File: config.mk
export PLATFORM = ihp-sg13g2
export DESIGN_NAME = imem_arbiter
export DESIGN_NICKNAME = d
export VERILOG_FILES = /design/src/rtl/imem_arbiter.sv
export SDC_FILE = /design/constraint.sdc
export NUM_CORES = 1
export LEC_CHECK = 0
export BUFFER_PORTS_ARGS = -buffer_cell sg13g2_buf_2
export CORE_ASPECT_RATIO = 1.2
export CORE_MARGIN = 24
export CORE_UTILIZATION = 45
export DETAILED_ROUTE_END_ITERATION = 10
export GPL_TIMING_DRIVEN = 0
export HOLD_SLACK_MARGIN = 0.08
export PLACE_DENSITY = 0.8
export SLEW_MARGIN = 10
export SYNTH_ARGS = -nofsm -noshare
export SYNTH_HDL_FRONTEND = slang
export SYNTH_HIERARCHICAL = 1
export SYNTH_SLANG_ARGS = --single-unit
File: constraint.sdc
create_clock -name clk_i -period 1.8 [get_ports clk_i]
set_clock_uncertainty 0.2 [all_clocks]
set_input_delay 0.36 -clock clk_i [delete_from_list [all_inputs] [get_ports clk_i]]
set_output_delay 0.36 -clock clk_i [all_outputs]
set_load 0.03 [all_outputs]
File: src/rtl/imem_arbiter.sv
// imem_arbiter: arbitrates the instruction memory's single combinational read
// port between the fetch stage (port 0) and the debug/trace port (port 1).
//
// Ports:
//   clk_i, rst_i          clock (rising edge), asynchronous active-high reset
//   f_req_i, f_addr_i     fetch request / byte address
//   f_gnt_o               fetch granted this cycle (combinational)
//   f_valid_o/data/err    fetch response, one cycle after the grant
//   d_*                   debug port, same widths and meanings
//   mem_address_o         address driven to instruction memory
//   mem_instruction_i     word returned combinationally by memory
//
// Fetch has priority. A saturating wait counter forces a debug grant once
// debug has been denied MAX_WAIT consecutive requesting cycles.

module imem_arbiter_rsp (
  input  logic        clk_i,
  input  logic        rst_i,
  input  logic        gnt_i,
  input  logic        err_i,
  input  logic [31:0] word_i,
  output logic        valid_o,
  output logic [31:0] data_o,
  output logic        err_o
);
  logic        valid_q;
  logic [31:0] data_q;
  logic        err_q;

  // Data/err hold between responses; valid is a one-cycle pulse per grant.
  always_ff @(posedge clk_i or posedge rst_i) begin
    if (rst_i) begin
      valid_q <= 1'b0;
      data_q  <= 32'h0;
      err_q   <= 1'b0;
    end else begin
      valid_q <= gnt_i;
      if (gnt_i) begin
        data_q <= err_i ? 32'h0 : word_i;
        err_q  <= err_i;
      end
    end
  end

  assign valid_o = valid_q;
  assign data_o  = data_q;
  assign err_o   = err_q;
endmodule

module imem_arbiter #(
  parameter logic [31:0] BASE     = 32'h0000_0004,
  parameter logic [31:0] SIZE     = 32'h0000_0800,
  parameter int          MAX_WAIT = 4
) (
  input  logic        clk_i,
  input  logic        rst_i,
  input  logic        f_req_i,
  input  logic [31:0] f_addr_i,
  output logic        f_gnt_o,
  output logic        f_valid_o,
  output logic [31:0] f_data_o,
  output logic        f_err_o,
  input  logic        d_req_i,
  input  logic [31:0] d_addr_i,
  output logic        d_gnt_o,
  output logic        d_valid_o,
  output logic [31:0] d_data_o,
  output logic        d_err_o,
  output logic [31:0] mem_address_o,
  input  logic [31:0] mem_instruction_i
);
  localparam int          NP    = 2;  // 0 = fetch, 1 = debug
  localparam logic [3:0]  MAX_W = MAX_WAIT[3:0];
  // 33-bit bounds so BASE+SIZE cannot wrap.
  localparam logic [32:0] LO    = {1'b0, BASE};
  localparam logic [32:0] HI    = {1'b0, BASE} + {1'b0, SIZE};

  typedef struct packed {
    logic        req;
    logic [31:0] addr;
  } req_t;

  req_t [NP-1:0]        req;
  logic [NP-1:0]        gnt;
  logic [NP-1:0]        rsp_valid;
  logic [NP-1:0][31:0]  rsp_data;
  logic [NP-1:0]        rsp_err;

  logic [3:0]  wait_cnt_q, wait_cnt_d;
  logic [31:0] last_addr_q, last_addr_d;
  logic        force_dbg;
  logic [31:0] gnt_addr;
  logic        acc_err;
  logic [32:0] addr33;

  assign req[0] = {f_req_i, f_addr_i};
  assign req[1] = {d_req_i, d_addr_i};

  // Grant: fetch wins unless debug has waited MAX_WAIT cycles.
  always_comb begin
    force_dbg = (wait_cnt_q == MAX_W);
    gnt[0]    = req[0].req & ~(req[1].req & force_dbg);
    gnt[1]    = req[1].req & (~req[0].req | force_dbg);
  end

  // Wait counter: counts denied debug cycles, saturates, clears on grant/idle.
  always_comb begin
    wait_cnt_d = wait_cnt_q;
    if (!req[1].req || gnt[1])
      wait_cnt_d = 4'd0;
    else if (wait_cnt_q < MAX_W)
      wait_cnt_d = wait_cnt_q + 4'd1;
  end

  // Address mux; memory sees the last granted address when idle.
  always_comb begin
    gnt_addr    = gnt[1] ? req[1].addr : req[0].addr;
    last_addr_d = last_addr_q;
    if (|gnt)
      last_addr_d = gnt_addr;
    mem_address_o = (|gnt) ? gnt_addr : last_addr_q;
  end

  // Legality of the granted address.
  always_comb begin
    addr33  = {1'b0, gnt_addr};
    acc_err = (gnt_addr[1:0] != 2'b00) | (addr33 < LO) | (addr33 >= HI);
  end

  always_ff @(posedge clk_i or posedge rst_i) begin
    if (rst_i) begin
      wait_cnt_q  <= 4'd0;
      last_addr_q <= BASE;
    end else begin
      wait_cnt_q  <= wait_cnt_d;
      last_addr_q <= last_addr_d;
    end
  end

  genvar p;
  generate
    for (p = 0; p < NP; p++) begin : g_rsp
      imem_arbiter_rsp u_rsp (
        .clk_i   (clk_i),
        .rst_i   (rst_i),
        .gnt_i   (gnt[p]),
        .err_i   (acc_err),
        .word_i  (mem_instruction_i),
        .valid_o (rsp_valid[p]),
        .data_o  (rsp_data[p]),
        .err_o   (rsp_err[p])
      );
    end
  endgenerate

  assign f_gnt_o   = gnt[0];
  assign d_gnt_o   = gnt[1];
  assign f_valid_o = rsp_valid[0];
  assign f_data_o  = rsp_data[0];
  assign f_err_o   = rsp_err[0];
  assign d_valid_o = rsp_valid[1];
  assign d_data_o  = rsp_data[1];
  assign d_err_o   = rsp_err[1];
endmodule

After elaboration in Yosys (flattened, before gate mapping). Index checks and enable logic that the tools add are counted.

$add $sub $neg: 1. Multipliers: 0. Div/mod/pow operators: 0. Order comparisons: 3. Eq/ne operators: 1. Shift-type cells: 0. Muxes and demuxes: 5. Bitwise gates (word level): 8. Reduce and logical (&&, ||, !) cells: 5.

Operators by type and width (count): $mux W32 (3); $ge A32 B12 Y1 const B (1); $lt A32 B3 Y1 const B (1); $mux W4 (2); $add A4 B1 Y4 const B (1); $eq A4 B3 Y1 const B (1); $lt A4 B3 Y1 const B (1); $reduce_bool A2 Y1 (2); $and A1 B1 Y1 (3); $or A1 B1 Y1 (3); $not A1 Y1 (2); $reduce_or A2 Y1 (1); $logic_not A1 Y1 (1); $logic_or A1 B1 Y1 (1).

Register bits: 104. Bits in latches: 0. RAM bits: 0. Memory bits (read-only): 0. Input bits: 100. Output and inout port bits: 102. Logic and storage cells: 31. Memories kept: 0.

Logic depth before layout (Yosys ltp). Gate-level depths: netlist (run 1).

Depth after elaboration: 8. Gate-level depth with buffers: 10. Depth with buffers taken out: 7.

Modules after synthesis. The synthesis (run 1) kept the hierarchy.

By module, submodules not included: imem_arbiter_rsp (instances 2, cells an instance 109, area an instance 2520.2 sq um, seq. area each 1665.6 sq um); imem_arbiter (instances 1, cells an instance 159, area an instance 3617.9 sq um, seq. area each 1763.6 sq um).

Worst setup path after synthesis (run 1). OpenSTA, ideal clock, no wires.

Kind: input to register. From: input port d_addr_i[7]. To: register g_rsp[0].u_rsp.data_q[0]. Library setup time: 0.116 ns. Data arrival time: 1.335 ns. Required time: 1.484 ns. Slack: 0.149 ns. Stages on the path: 8. Buffers on the path: 1. Cell sequence: nor4_1 nand3_1 xnor2_1 nor4_1 nor2b_1 nor2b_2 buf_8 a21o_1.

Longest elaborated chain between the ends: 5. Elaborated cells on any way between the ends: 6. Those cells by class: order compare (2); mux (2); bitwise (2).

Ends and longest elaborated chain: from (decl) (line 64) `input logic [31:0] d_addr_i,`; $mux W32 (*) (line 117) `gnt_addr = gnt[1] ? req[1].addr : req[0].addr;`; $lt A32 B3 Y1 (line 127) `acc_err = (gnt_addr[1:0] != 2'b00) | (addr33 < LO) | (addr33 >= HI);`; $or A1 B1 Y1 (line 127); $or A1 B1 Y1 (*) (line 127); named net acc_err (line 93) `logic acc_err;`; $mux W32 (*) (line 39) `data_q <= err_i ? 32'h0 : word_i;`; to (signal assigned) (line 39); to (decl) (line 27) `logic [31:0] data_q;`.

Mark *: on every way through the listed nets, which the timed path passes. The rest lies on a longest branch. A chain may end at the register's enable or synchronous reset.

Worst setup path in the final report (run 1).
From: register wait_cnt_q[2]. To: output port mem_address_o[25].

Longest elaborated chain between the ends: 6. Elaborated cells on any way between the ends: 9. Those cells by class: eq/ne (1); mux (2); bitwise (5); reduce/logical (1).

Ends and longest elaborated chain: from (decl) (line 89) `logic [3:0] wait_cnt_q, wait_cnt_d;`; from (signal assigned) (line 135) `wait_cnt_q <= wait_cnt_d;`; $eq A4 B3 Y1 (*) (line 101) `force_dbg = (wait_cnt_q == MAX_W);`; $and A1 B1 Y1 (line 102) `gnt[0] = req[0].req & ~(req[1].req & force_dbg);`; $not A1 Y1 (line 102); $and A1 B1 Y1 (line 102); $reduce_or A2 Y1 (line 121) `mem_address_o = (|gnt) ? gnt_addr : last_addr_q;`; $mux W32 (*); to (decl) (line 69) `output logic [31:0] mem_address_o,`.

Every way passes the cells marked *; elsewhere a longest branch is shown, timed or not.

==> impl_results.md, run 1 <==
- Status: finished, violations left
- Failing checks: fanout limit, setup timing
- Mapped cell area: between 8000 and 9000 sq um
- Pre-antenna DRT Iters: 4
- Initial antenna violation count: 0
- Register area share after synthesis: slightly below 60%
- Synthesized Nets: 477
- DRC: 0
- Deepest level of the CTS H-tree: 4
- Maxcap violations: 0
- Row count: 39
- Slew of the pin with the lowest slew margin: 0.272 ns
- Pleak: just under 500 nW
- Core Box Area: around 19,000 sq um
- Critical Path Sink Type: output pin
- Clock buffer count from CTS: 17
- Hold crit path type: flip-flop to flip-flop
- Critical Path RT: 1.24 ns
- Distinct cells, synth: 25
- Initial Util: 46.5%
- Synth Area per Inst: 23.0 sq um
- # nets final: around 790
- Fin area: 13,200 sq um
- Most common cell after layout, fill and taps aside: buf_2
- Final setup viols: 79
- Fin cells: 700
- RSZ-0062 raised after global routing: yes
- Final Cycle Share: 113%
- GRT overflow: 0
- Root Buffer: buf_8
- VDD IR max: 7.54 mV
- Chip height: 200 um
- Clock sinks: about 100
- Placed insts: a little over 600
- Die Footprint: 34,900 sq um
- IO Count: 202
- Cell area after placement: 10,700 sq um
- Antenna Nets Post-Route: 0
- GRT Total Usage: 9.35%
- Min Hold Slack: 0.101 ns
- Flops & latches, synth: 104
- Largest net degree at the start of global routing: 17
- Worst setup SP type: flip-flop
- Final worst slack: -0.233 ns
- Horiz. Die Dim: 175 um
- Final hold vios: 0
- Worst-Skew Late Latency: 0.29 ns
- Routability cong.: 0.623
- CTS tree: done
- Critical Path Fanout Max: 7
- P&R area growth vs syn: 52.3%
- Critical Path AT: 1.47 ns
- FILL cells: 720
- Post-layout min period: 2.03 ns
- Clock Path Buffers: 2
- Most frequent cells in the layout: buf_2, dfrbpq_1, nor2b_1, a21o_1, mux2_1
- Drt wl/cell: 36.3 um
- Relative slew slack: 89.2%
- Number of global-route vias before repair: between 4,000 and 5,000
- # diodes: 0
- Share of cells above drive strength 1: 39.3%
- First-pass GRT wire length: ~36,000 um
- Number of DRC markers in iteration 0: 238
- Fmax: 492 MHz
- Tot Pwr: 5.88 mW
- Via density: 5.94
- Setup CP Type: flip-flop to output pin
- YS warnings: 5
- CP Cell Sequence: inv_2, nor4_2, o21ai_1, buf_8, buf_16, buf_16, mux2_1, mux2_1, buf_4
- # Taps: 0
- Place WS: -0.555 ns
- Final slew viol count: 0
- Power Dens Cells: about 450 nW/um^2
- Clock slew at reported path FFs: 0.03 ns
- Drt total wl: roughly 25,000 um
- CP max-delay cell: dfrbpq_2
- Post-synthesis cell count: 377
- Hpwl dp: between 15,000 and 20,000 um
- Port Buffers: 201
- Vias: 4,160
- Max-fanout violation count: 1
- Crit-path max cell delay: 0.19 ns
## layer usage
metal   track usage (%)  wire (um)  part of all wire [%]  up-vias
Metal1                -          -                     -     2039
Metal2             22.9      13400                    52     2037
Metal3             15.3      11700                    46       84
Metal4           0.0776        429                   1.7        0
Metal5                0          0                     0        -
## through the flow
| stage | setup TNS, ns | util, % |
|---|---|---|
| after detailed placement | -36.45 | 57.7 |
| after CTS | -6.80 | 68.4 |
| after floorplan | 0 | - |
| after global routing | -14.28 | 70.8 |
| after global placement | -13.43 | 56.3 |
| final | -7.44 | 70.8 |
## synthesized netlist by cell type
library cell / count / share of area, %
a21o_1: 62 / 9.1
a21oi_1: 2 / 0.21
and3_1: 1 / 0.15
buf_1: 8 / 0.67
buf_16: 3 / 1.6
buf_2: 2 / 0.21
buf_8: 9 / 2.5
dfrbpq_1: 104 / 59
inv_1: 7 / 0.44
mux2_1: 61 / 13
mux2_2: 5 / 1.2
nand2_1: 6 / 0.50
nand2b_1: 2 / 0.21
nand3_1: 3 / 0.31
nand4_1: 2 / 0.25
nor2_1: 7 / 0.59
nor2b_1: 64 / 6.7
nor2b_2: 2 / 0.29
nor3_1: 2 / 0.21
nor4_1: 13 / 1.6
nor4_2: 1 / 0.25
o21ai_1: 6 / 0.63
or4_1: 1 / 0.17
xnor2_1: 2 / 0.34
xor2_1: 2 / 0.34
## sequential cells by signal (all words and copies together) (netlist names)
register             cells
g_rsp.u_rsp/err_o        2
g_rsp.u_rsp/data_o      64
last_addr_q             32
g_rsp.u_rsp/valid_o      2
wait_cnt_q               4
## power by group
part           internal (mW)  total [mW]  switching (mW)
clock network           1.34        2.02           0.674
registers               3.20        3.21          0.0185
logic                  0.346       0.644           0.298
## cells by family (layout without fill, tap and decap cells)
group	Yosys count	after routing	share of synthesized area, %
buf+inv	29	352	5.34
xor+xnor	4	4	0.671
compound gates	70	70	9.93
mux	66	66	13.9
simple gates	104	104	11.3
flops	104	104	58.8
## cell type report
type	instances	area (sq um)	area share, %
sequential	104	5100	38.7
clock buffer	17	749	5.68
clock inverter	8	43.5	0.330
multi-input combinational	244	3120	23.7
inverter	7	45.4	0.344
buffer	21	468	3.55
timing repair buffer	299	3650	27.7
## critical path: cells and delay by family (launching register included)
family | cells | cell delay, ns
compound gates | 1 | 0.11
simple gates | 1 | 0.15
mux | 2 | 0.30
buf+inv | 5 | 0.43
flops | 1 | 0.19
## path summary, 6_finish.rpt
kind                                                  startpoint                                     to  slack (ns)  cells after the start
hold / removal             g_rsp[0].u_rsp/data_o[30]$_DFFE_PP0P_  g_rsp[0].u_rsp/data_o[30]$_DFFE_PP0P_        0.10                      2
setup / recovery                       wait_cnt_q[2]$_DFFE_PP0P_                      mem_address_o[25]       -0.23                      9
min in group asynchronous                                  rst_i  g_rsp[0].u_rsp/data_o[19]$_DFFE_PP0P_        0.25                      3
setup reg to reg                       wait_cnt_q[2]$_DFFE_PP0P_   g_rsp[0].u_rsp/data_o[9]$_DFFE_PP0P_       -0.08                     15
max in group asynchronous                                  rst_i  g_rsp[1].u_rsp/data_o[12]$_DFFE_PP0P_        0.70                      4
hold reg to reg            g_rsp[0].u_rsp/data_o[30]$_DFFE_PP0P_  g_rsp[0].u_rsp/data_o[30]$_DFFE_PP0P_        0.10                      2
## what timing repair did
action	4_1_cts	5_1_grt
setup buffers	11	17
hold buffers	35	0
pin swaps	5	36
resized for setup	80	37
endpoints found under the hold margin	68	0
gates cloned	0	0
endpoints found under the setup margin	97	92
Note: power is estimated with default switching activity, not from simulation.
==> run 2, diff against run 1 <==
- ABC_AREA: not set -> 1
- PLACE_DENSITY: 0.8 -> 0.78
==> impl_results.md, run 2 <==
- Number of DRC markers in iteration 0: 402 (was 238)
- Fin util: 71.9% (was 70.8%)
- Reg2reg start: wait_cnt_q[0]$_DFFE_PP0P_ (was wait_cnt_q[2]$_DFFE_PP0P_)
- Clock slew at reported path FFs: 0.03 ns (about the same)
- Status: finished, violations left (unchanged)
- WHS Path Cells: 2 (unchanged)
- DRC: 0 (unchanged)
- Clock Path Buffers: 2 (unchanged)
- Row count: 41 (was 39)
- GRT overflow: 0 (unchanged)
- Final slew viol count: 0 (unchanged)
- Distinct cells, synth: 24 (was 25)
- Initial antenna violation count: 0 (unchanged)
- Deepest level of the CTS H-tree: 4 (unchanged)
- Share of cells above drive strength 1: 40.4% (was 39.3%)
- Power Dens Cells: 415 nW/um^2 (was 446 nW/um^2)
- Metal4 Routed Length: 2040 um (was 429 um)
- Synth top area share: 54.3% (was 58.8%)
- Post-layout min period: 2.26 ns (was 2.03 ns)
- # diodes: 0 (unchanged)
- Pre-antenna DRT Iters: 5 (was 4)
- Drt wl/cell: 32.7 um (was 36.3 um)
- Clock buffer count from CTS: 17 (unchanged)
- Final worst slack: -0.458 ns (was -0.233 ns)
- Largest net degree at the start of global routing: 17 (unchanged)
- Horiz. Die Dim: 180 um (was 175 um)
- Chip height: 206 um (was 200 um)
- R2R cell count: 18 (was 15)
- Hold endpoint: wait_cnt_q[3]$_DFFE_PP0P_ (was g_rsp[0].u_rsp/data_o[30]$_DFFE_PP0P_)
- # nets final: 1,007 (was 794)
- Setup CP Type: flip-flop to flip-flop (was flip-flop to output pin)
- YS warnings: 5 (unchanged)
- Main synth FF type: dfrbpq_1 (unchanged)
- Initial Util: 46.0% (was 46.5%)
- GRT Total Usage: 10.4% (was 9.35%)
- IO Count: 202 (unchanged)
- First-pass GRT wire length: 42,100 um (was 35,700 um)
- Synth Area per Inst: 17.0 sq um (was 23.0 sq um)
- Synth area leaders: dfrbpq_1, nand2_1, nand3_1 (was dfrbpq_1, mux2_1, a21o_1)
- Metal2 WL: 15,100 um (was 13,400 um)
- P&R area growth vs syn: 56.4% (was 52.3%)
- Hold crit path type: flip-flop to flip-flop (unchanged)
- Vias: 5,469 (was 4,160)
- Place WS: -1.07 ns (was -0.555 ns)
- Register area share after synthesis: 54.3% (was 58.8%)
- Synthesized Nets: 651 (was 477)
- Final setup viols: 99 (was 79)
- Die Footprint: 37,100 sq um (was 34,900 sq um)
- Min-Delay Startpoint: wait_cnt_q[3]$_DFFE_PP0P_ (was g_rsp[0].u_rsp/data_o[30]$_DFFE_PP0P_)
- Final hold vios: 0 (unchanged)
- Flop-to-flop setup slack: -0.46 ns (was -0.08 ns)
- Root Buffer: buf_8 (unchanged)
- Most numerous cell in the Yosys netlist: nand2_1 (was dfrbpq_1)
- Slew of the pin with the lowest slew margin: 0.260 ns (was 0.272 ns)
- Most frequent cells in the layout: buf_2, nand2_1, dfrbpq_1, nand3_1, buf_1 (was buf_2, dfrbpq_1, nor2b_1, a21o_1, mux2_1)
- Min Hold Slack: 0.0874 ns (was 0.101 ns)
- Worst r2r dst: g_rsp[1].u_rsp/data_o[23]$_DFFE_PP0P_ (was g_rsp[0].u_rsp/data_o[9]$_DFFE_PP0P_)
- Critical Path Sink Type: flip-flop (was output pin)
- # Taps: 0 (unchanged)
- Worst setup SP type: flip-flop (unchanged)
- Synth area leader: dfrbpq_1 (unchanged)
- Antenna Nets Post-Route: 0 (unchanged)
- Max reg flops: 64 (unchanged)
- Placed insts: 800 (was 613)
- CTS tree: done (unchanged)
- Clock sinks: 104 (unchanged)
- Critical Path AT: 2.23 ns (was 1.47 ns)
- Hpwl dp: 20,600 um (was 18,500 um)
- Most common cell after layout, fill and taps aside: buf_2 (unchanged)
- Port Buffers: 201 (unchanged)
- Max-fanout violation count: 1 (unchanged)
- RSZ-0062 raised after global routing: yes (unchanged)
- Post-synthesis cell count: 551 (was 377)
- Mapped cell area: 9380 sq um (was 8660 sq um)
- Number of global-route vias before repair: 5,457 (was 4,561)
- Via density: 5.99 (was 5.94)
- Metal3 wire len: 12,700 um (was 11,700 um)
- Maxcap violations: 0 (unchanged)
- Failing checks: fanout limit, setup timing (unchanged)
- Flops & latches, synth: 104 (unchanged)
- Pleak: 534 nW (was 494 nW)
- Final Cycle Share: 125% (was 113%)
- Fmax: 443 MHz (was 492 MHz)
- Drt total wl: 29,800 um (was 25,400 um)
- Relative slew slack: 89.6% (was 89.2%)
- Critical Path Fanout Max: 8 (was 7)
- Worst-Skew Late Latency: 0.29 ns (about the same)
- Core Box Area: 20,400 sq um (was 18,600 sq um)
- Fin cells: 913 (was 700)
- Routability cong.: 0.623 (about the same)
- Post-synth top cells: nand2_1, dfrbpq_1, nand3_1, nor2_1, nand2_2 (was dfrbpq_1, nor2b_1, a21o_1, mux2_1, nor4_1)
- Critical Path RT: 1.77 ns (was 1.24 ns)
- VDD IR max: 6.79 mV (was 7.54 mV)
## run 2: power by group
group / internal [mW] / switching [mW] / total [mW]
sequential: 3.20 / 0.0173 / 3.21
combinational: 0.431 / 0.400 / 0.831
clock: 1.34 / 0.700 / 2.04
## run 2: routing by layer
metal	up-vias	global-route usage, %	share of wire (%)
Metal5	-	0	0.034
Metal4	2	0.0970	6.9
Metal3	303	15.5	43
Metal2	2581	27.0	50
Metal1	2583	-	-
## run 2: layout make-up
type / instances / area, sq um
Clock inverter: 8 / 43.5
Sequential cell: 104 / 5100
Multi-Input combinational cell: 389 / 3590
Fill cell: 801 / 5720
Timing Repair Buffer: 337 / 4060
Buffer: 34 / 904
Inverter: 24 / 216
Clock buffer: 17 / 749
## run 2: logic make-up (layout without fill, tap and decap cells)
family	count (synthesis)	after routing	share of synthesized area [%]
xor gates and xnor gates	1	1	0.155
AOI/OAI and AO/OA	20	20	1.93
and+or+nand+nor	346	346	30.2
muxes	22	22	4.26
buffers and inverters	58	420	9.17
DFF	104	104	54.3
## run 2: critical path, stage by stage (launching register included)
cell and delay [ns]:
dfrbpq_2 0.19, nor2_2 0.07, nand3_1 0.12, nand2_2 0.08, nand2_2 0.14, buf_8 0.12, buf_16 0.07, o21ai_1 0.18
nand2_1 0.13, inv_2 0.05, nand3_1 0.14, nand2_1 0.07, nand3_1 0.12, buf_8 0.13, inv_16 0.04, buf_16 0.07
buf_16 0.07, nand3_1 0.09, nand2_1 0.07
## run 2: worst max path at each step
stage	slack (ns)	start	to
after floorplan	-0.08	d_req_i	g_rsp[0].u_rsp/data_o[13]$_DFFE_PP0P_
after global placement	-0.48	d_req_i	g_rsp[0].u_rsp/data_o[15]$_DFFE_PP0P_
after detailed placement	-1.07	d_req_i	g_rsp[0].u_rsp/data_o[25]$_DFFE_PP0P_
after CTS	-0.30	wait_cnt_q[1]$_DFFE_PP0P_	g_rsp[0].u_rsp/data_o[15]$_DFFE_PP0P_
after global routing	-0.60	wait_cnt_q[0]$_DFFE_PP0P_	g_rsp[1].u_rsp/data_o[23]$_DFFE_PP0P_
final	-0.46	wait_cnt_q[0]$_DFFE_PP0P_	g_rsp[1].u_rsp/data_o[23]$_DFFE_PP0P_
## run 2: repair_timing
item	CTS	global route
pin swaps	21	28
hold endpoints to repair	64	0
endpoints found under the setup margin	109	103
gates resized for setup	147	53
gates cloned	0	0
hold buffers	32	0
setup buffers	51	28
## run 2: stage by stage
step	cell area [sq um]	TNS (ns)	total power, mW
final	14700	-34.17	6.09
after global routing	14700	-44.97	6.23
after CTS	14200	-22.72	6.03
after detailed placement	11600	-91.94	3.79
after global placement	11200	-35.28	3.76
after floorplan	9380	-4.72	3.56
==> run 3, diff against run 2 <==
- ABC_AREA: 1 -> not set
- PLACE_DENSITY: 0.78 -> 0.8
- TNS_END_PERCENT: not set -> 5
==> impl_results.md, run 3 (same netlist as run 1, synthesis figures left out) <==
- Via density: 5.97 (was 5.99)
- GRT Total Usage: 9.29% (was 10.4%)
- Status: finished, violations left (unchanged)
- Horiz. Die Dim: 175 um (was 180 um)
- First-pass GRT wire length: 35,300 um (was 42,100 um)
- Number of DRC markers in iteration 0: 342 (was 402)
- Routability cong.: 0.623 (about the same)
- Root Buffer: buf_8 (unchanged)
- Share of cells above drive strength 1: 39.2% (was 40.4%)
- Tot Pwr: 5.84 mW (was 6.09 mW)
- Slew of the pin with the lowest slew margin: 0.290 ns (was 0.260 ns)
- Critical Path Sink Type: output pin (was flip-flop)
- Cell area after placement: 10,700 sq um (was 11,600 sq um)
- Clock sinks: 104 (unchanged)
- Deepest level of the CTS H-tree: 4 (unchanged)
- Clock Path Buffers: 2 (unchanged)
- Setup CP Type: flip-flop to output pin (was flip-flop to flip-flop)
- Drt wl/cell: 35.7 um (was 32.7 um)
- Clock slew at reported path FFs: 0.03 ns (about the same)
- Antenna Nets Post-Route: 0 (unchanged)
- Post-layout min period: 2.00 ns (was 2.26 ns)
- Power Dens Cells: 455 nW/um^2 (was 415 nW/um^2)
- Most common cell after layout, fill and taps aside: buf_2 (unchanged)
- Row count: 39 (was 41)
- Core Box Area: 18,600 sq um (was 20,400 sq um)
- Metal2 WL: 12,400 um (was 15,100 um)
- Chip height: 200 um (was 206 um)
- Fin area: 12,800 sq um (was 14,700 sq um)
- Drt total wl: 24,500 um (was 29,800 um)
- Hold crit path type: flip-flop to flip-flop (unchanged)
- P&R area growth vs syn: 48.2% (was 56.4%)
- Port Buffers: 201 (unchanged)
- Worst setup startpoint: wait_cnt_q[2]$_DFFE_PP0P_ (was wait_cnt_q[0]$_DFFE_PP0P_)
- Worst setup SP type: flip-flop (unchanged)
- Most frequent cells in the layout: buf_2, dfrbpq_1, nor2b_1, a21o_1, mux2_1 (was buf_2, nand2_1, dfrbpq_1, nand3_1, buf_1)
- Pre-antenna DRT Iters: 4 (was 5)
- DRC: 0 (unchanged)
- CTS tree: done (unchanged)
- # diodes: 0 (unchanged)
- Max-fanout violation count: 1 (unchanged)
- Placed insts: 613 (was 800)
- IO Count: 202 (unchanged)
- Critical Path AT: 1.44 ns (was 2.23 ns)
- Top layer reached by signal wires: Metal4 (was Metal5)
- Largest net degree at the start of global routing: 17 (unchanged)
- Final slew viol count: 0 (unchanged)
- Final setup viols: 33 (was 99)
- Reg2reg start: wait_cnt_q[2]$_DFFE_PP0P_ (was wait_cnt_q[0]$_DFFE_PP0P_)
- # Taps: 0 (unchanged)
- Fmax: 500 MHz (was 443 MHz)
- Worst-Skew Late Latency: 0.29 ns (about the same)
- VDD IR max: 6.08 mV (was 6.79 mV)
- Fin cells: 687 (was 913)
- # nets final: 781 (was 1,007)
- Final hold vios: 0 (unchanged)
- Number of global-route vias before repair: 4,536 (was 5,457)
- Pleak: 503 nW (was 534 nW)
- Failing checks: fanout limit, setup timing (unchanged)
- Final worst slack: -0.202 ns (was -0.458 ns)
- Min Hold Slack: 0.0817 ns (was 0.0874 ns)
- FILL cells: 753 (was 801)
- Final Cycle Share: 111% (was 125%)
- Setup TNS: -5.06 ns (was -34.17 ns)
- Vias: 4,101 (was 5,469)
- Die Footprint: 34,900 sq um (was 37,100 sq um)
- Relative slew slack: 88.4% (was 89.6%)
- Critical Path RT: 1.24 ns (was 1.77 ns)
- Metal4 Routed Length: 653 um (was 2040 um)
- Metal3 wire len: 11,500 um (was 12,700 um)
- RSZ-0062 raised after global routing: yes (unchanged)
- GRT overflow: 0 (unchanged)
- Initial Util: 46.5% (was 46.0%)
- Clock buffer count from CTS: 17 (unchanged)
- Initial antenna violation count: 0 (unchanged)
- Maxcap violations: 0 (unchanged)
- Hpwl dp: 18,500 um (was 20,600 um)
- Max reg flops: 64 (unchanged)
- Min-Delay Startpoint: last_addr_q[2]$_DFF_PP1_ (was wait_cnt_q[3]$_DFFE_PP0P_)
- Critical Path Fanout Max: 8 (unchanged)
-- run 3: cell count changes in the layout (fill, tap and decap cells not counted), moves of 38 or more --
| cell | change |
|---|---|
| nand2_2 | -45 |
| nand3_1 | -90 |
| nand2_1 | -152 |
| nor2b_1 | +63 |
| mux2_1 | +38 |
| a21o_1 | +62 |
-- run 3: metal layers --
metal | vias up | global-route usage (%)
Metal5 | - | 0
Metal4 | 0 | 0.207
Metal1 | 2018 | -
Metal2 | 1981 | 22.5
Metal3 | 102 | 15.3
-- run 3: final cells by class --
type	instances	area (sq um)	area share (%)
clock buffers	17	749	5.84
multi-input cells	244	3120	24.3
flip-flops and latches	104	5100	39.7
clock inverters	8	43.5	0.339
plain buffers	22	426	3.32
repair buffers	285	3350	26.1
inverters	7	39.9	0.311
-- run 3: repair_timing --
item	4_1_cts	5_1_grt
pin swaps	3	18
hold endpoints to repair	68	0
endpoints found under the setup margin	97	87
gates resized for setup	68	23
cloned	0	0
hold buffers	35	0
setup buffers	8	6
-- run 3: worst paths after layout --
kind / to / slack [ns] / cells after the start
worst min register to register: last_addr_q[2]$_DFF_PP1_ / 0.08 / 2
worst max register to register: g_rsp[0].u_rsp/data_o[9]$_DFFE_PP0P_ / 0.01 / 14
worst max-delay path: mem_address_o[21] / -0.20 / 9
worst min-delay path: last_addr_q[2]$_DFF_PP1_ / 0.08 / 2
max in group asynchronous: g_rsp[1].u_rsp/data_o[1]$_DFFE_PP0P_ / 0.71 / 4
min in group asynchronous: last_addr_q[31]$_DFF_PP0_ / 0.24 / 3
-- run 3: where the power goes --
part	switching, mW	internal, mW	total [mW]
registers	0.0175	3.20	3.21
logic	0.286	0.320	0.607
clock network	0.673	1.34	2.02
total	0.976	4.86	5.84
-- run 3: worst max-delay path: stages (launching register included) --
cell and delay, ns:
dfrbpq_2 0.19, inv_2 0.03, nor4_2 0.15, o21ai_1 0.11, buf_8 0.11, buf_16 0.08
buf_16 0.07, mux2_1 0.15, mux2_1 0.16, buf_8 0.10
-- run 3: through the flow --
step / worst slack, ns / utilization (%)
final: -0.202 / 68.9
after detailed placement: -0.555 / 57.7
after floorplan: 0.149 / -
after global placement: -0.204 / 56.3
after global routing: -0.284 / 68.9
after CTS: -0.214 / 67.5
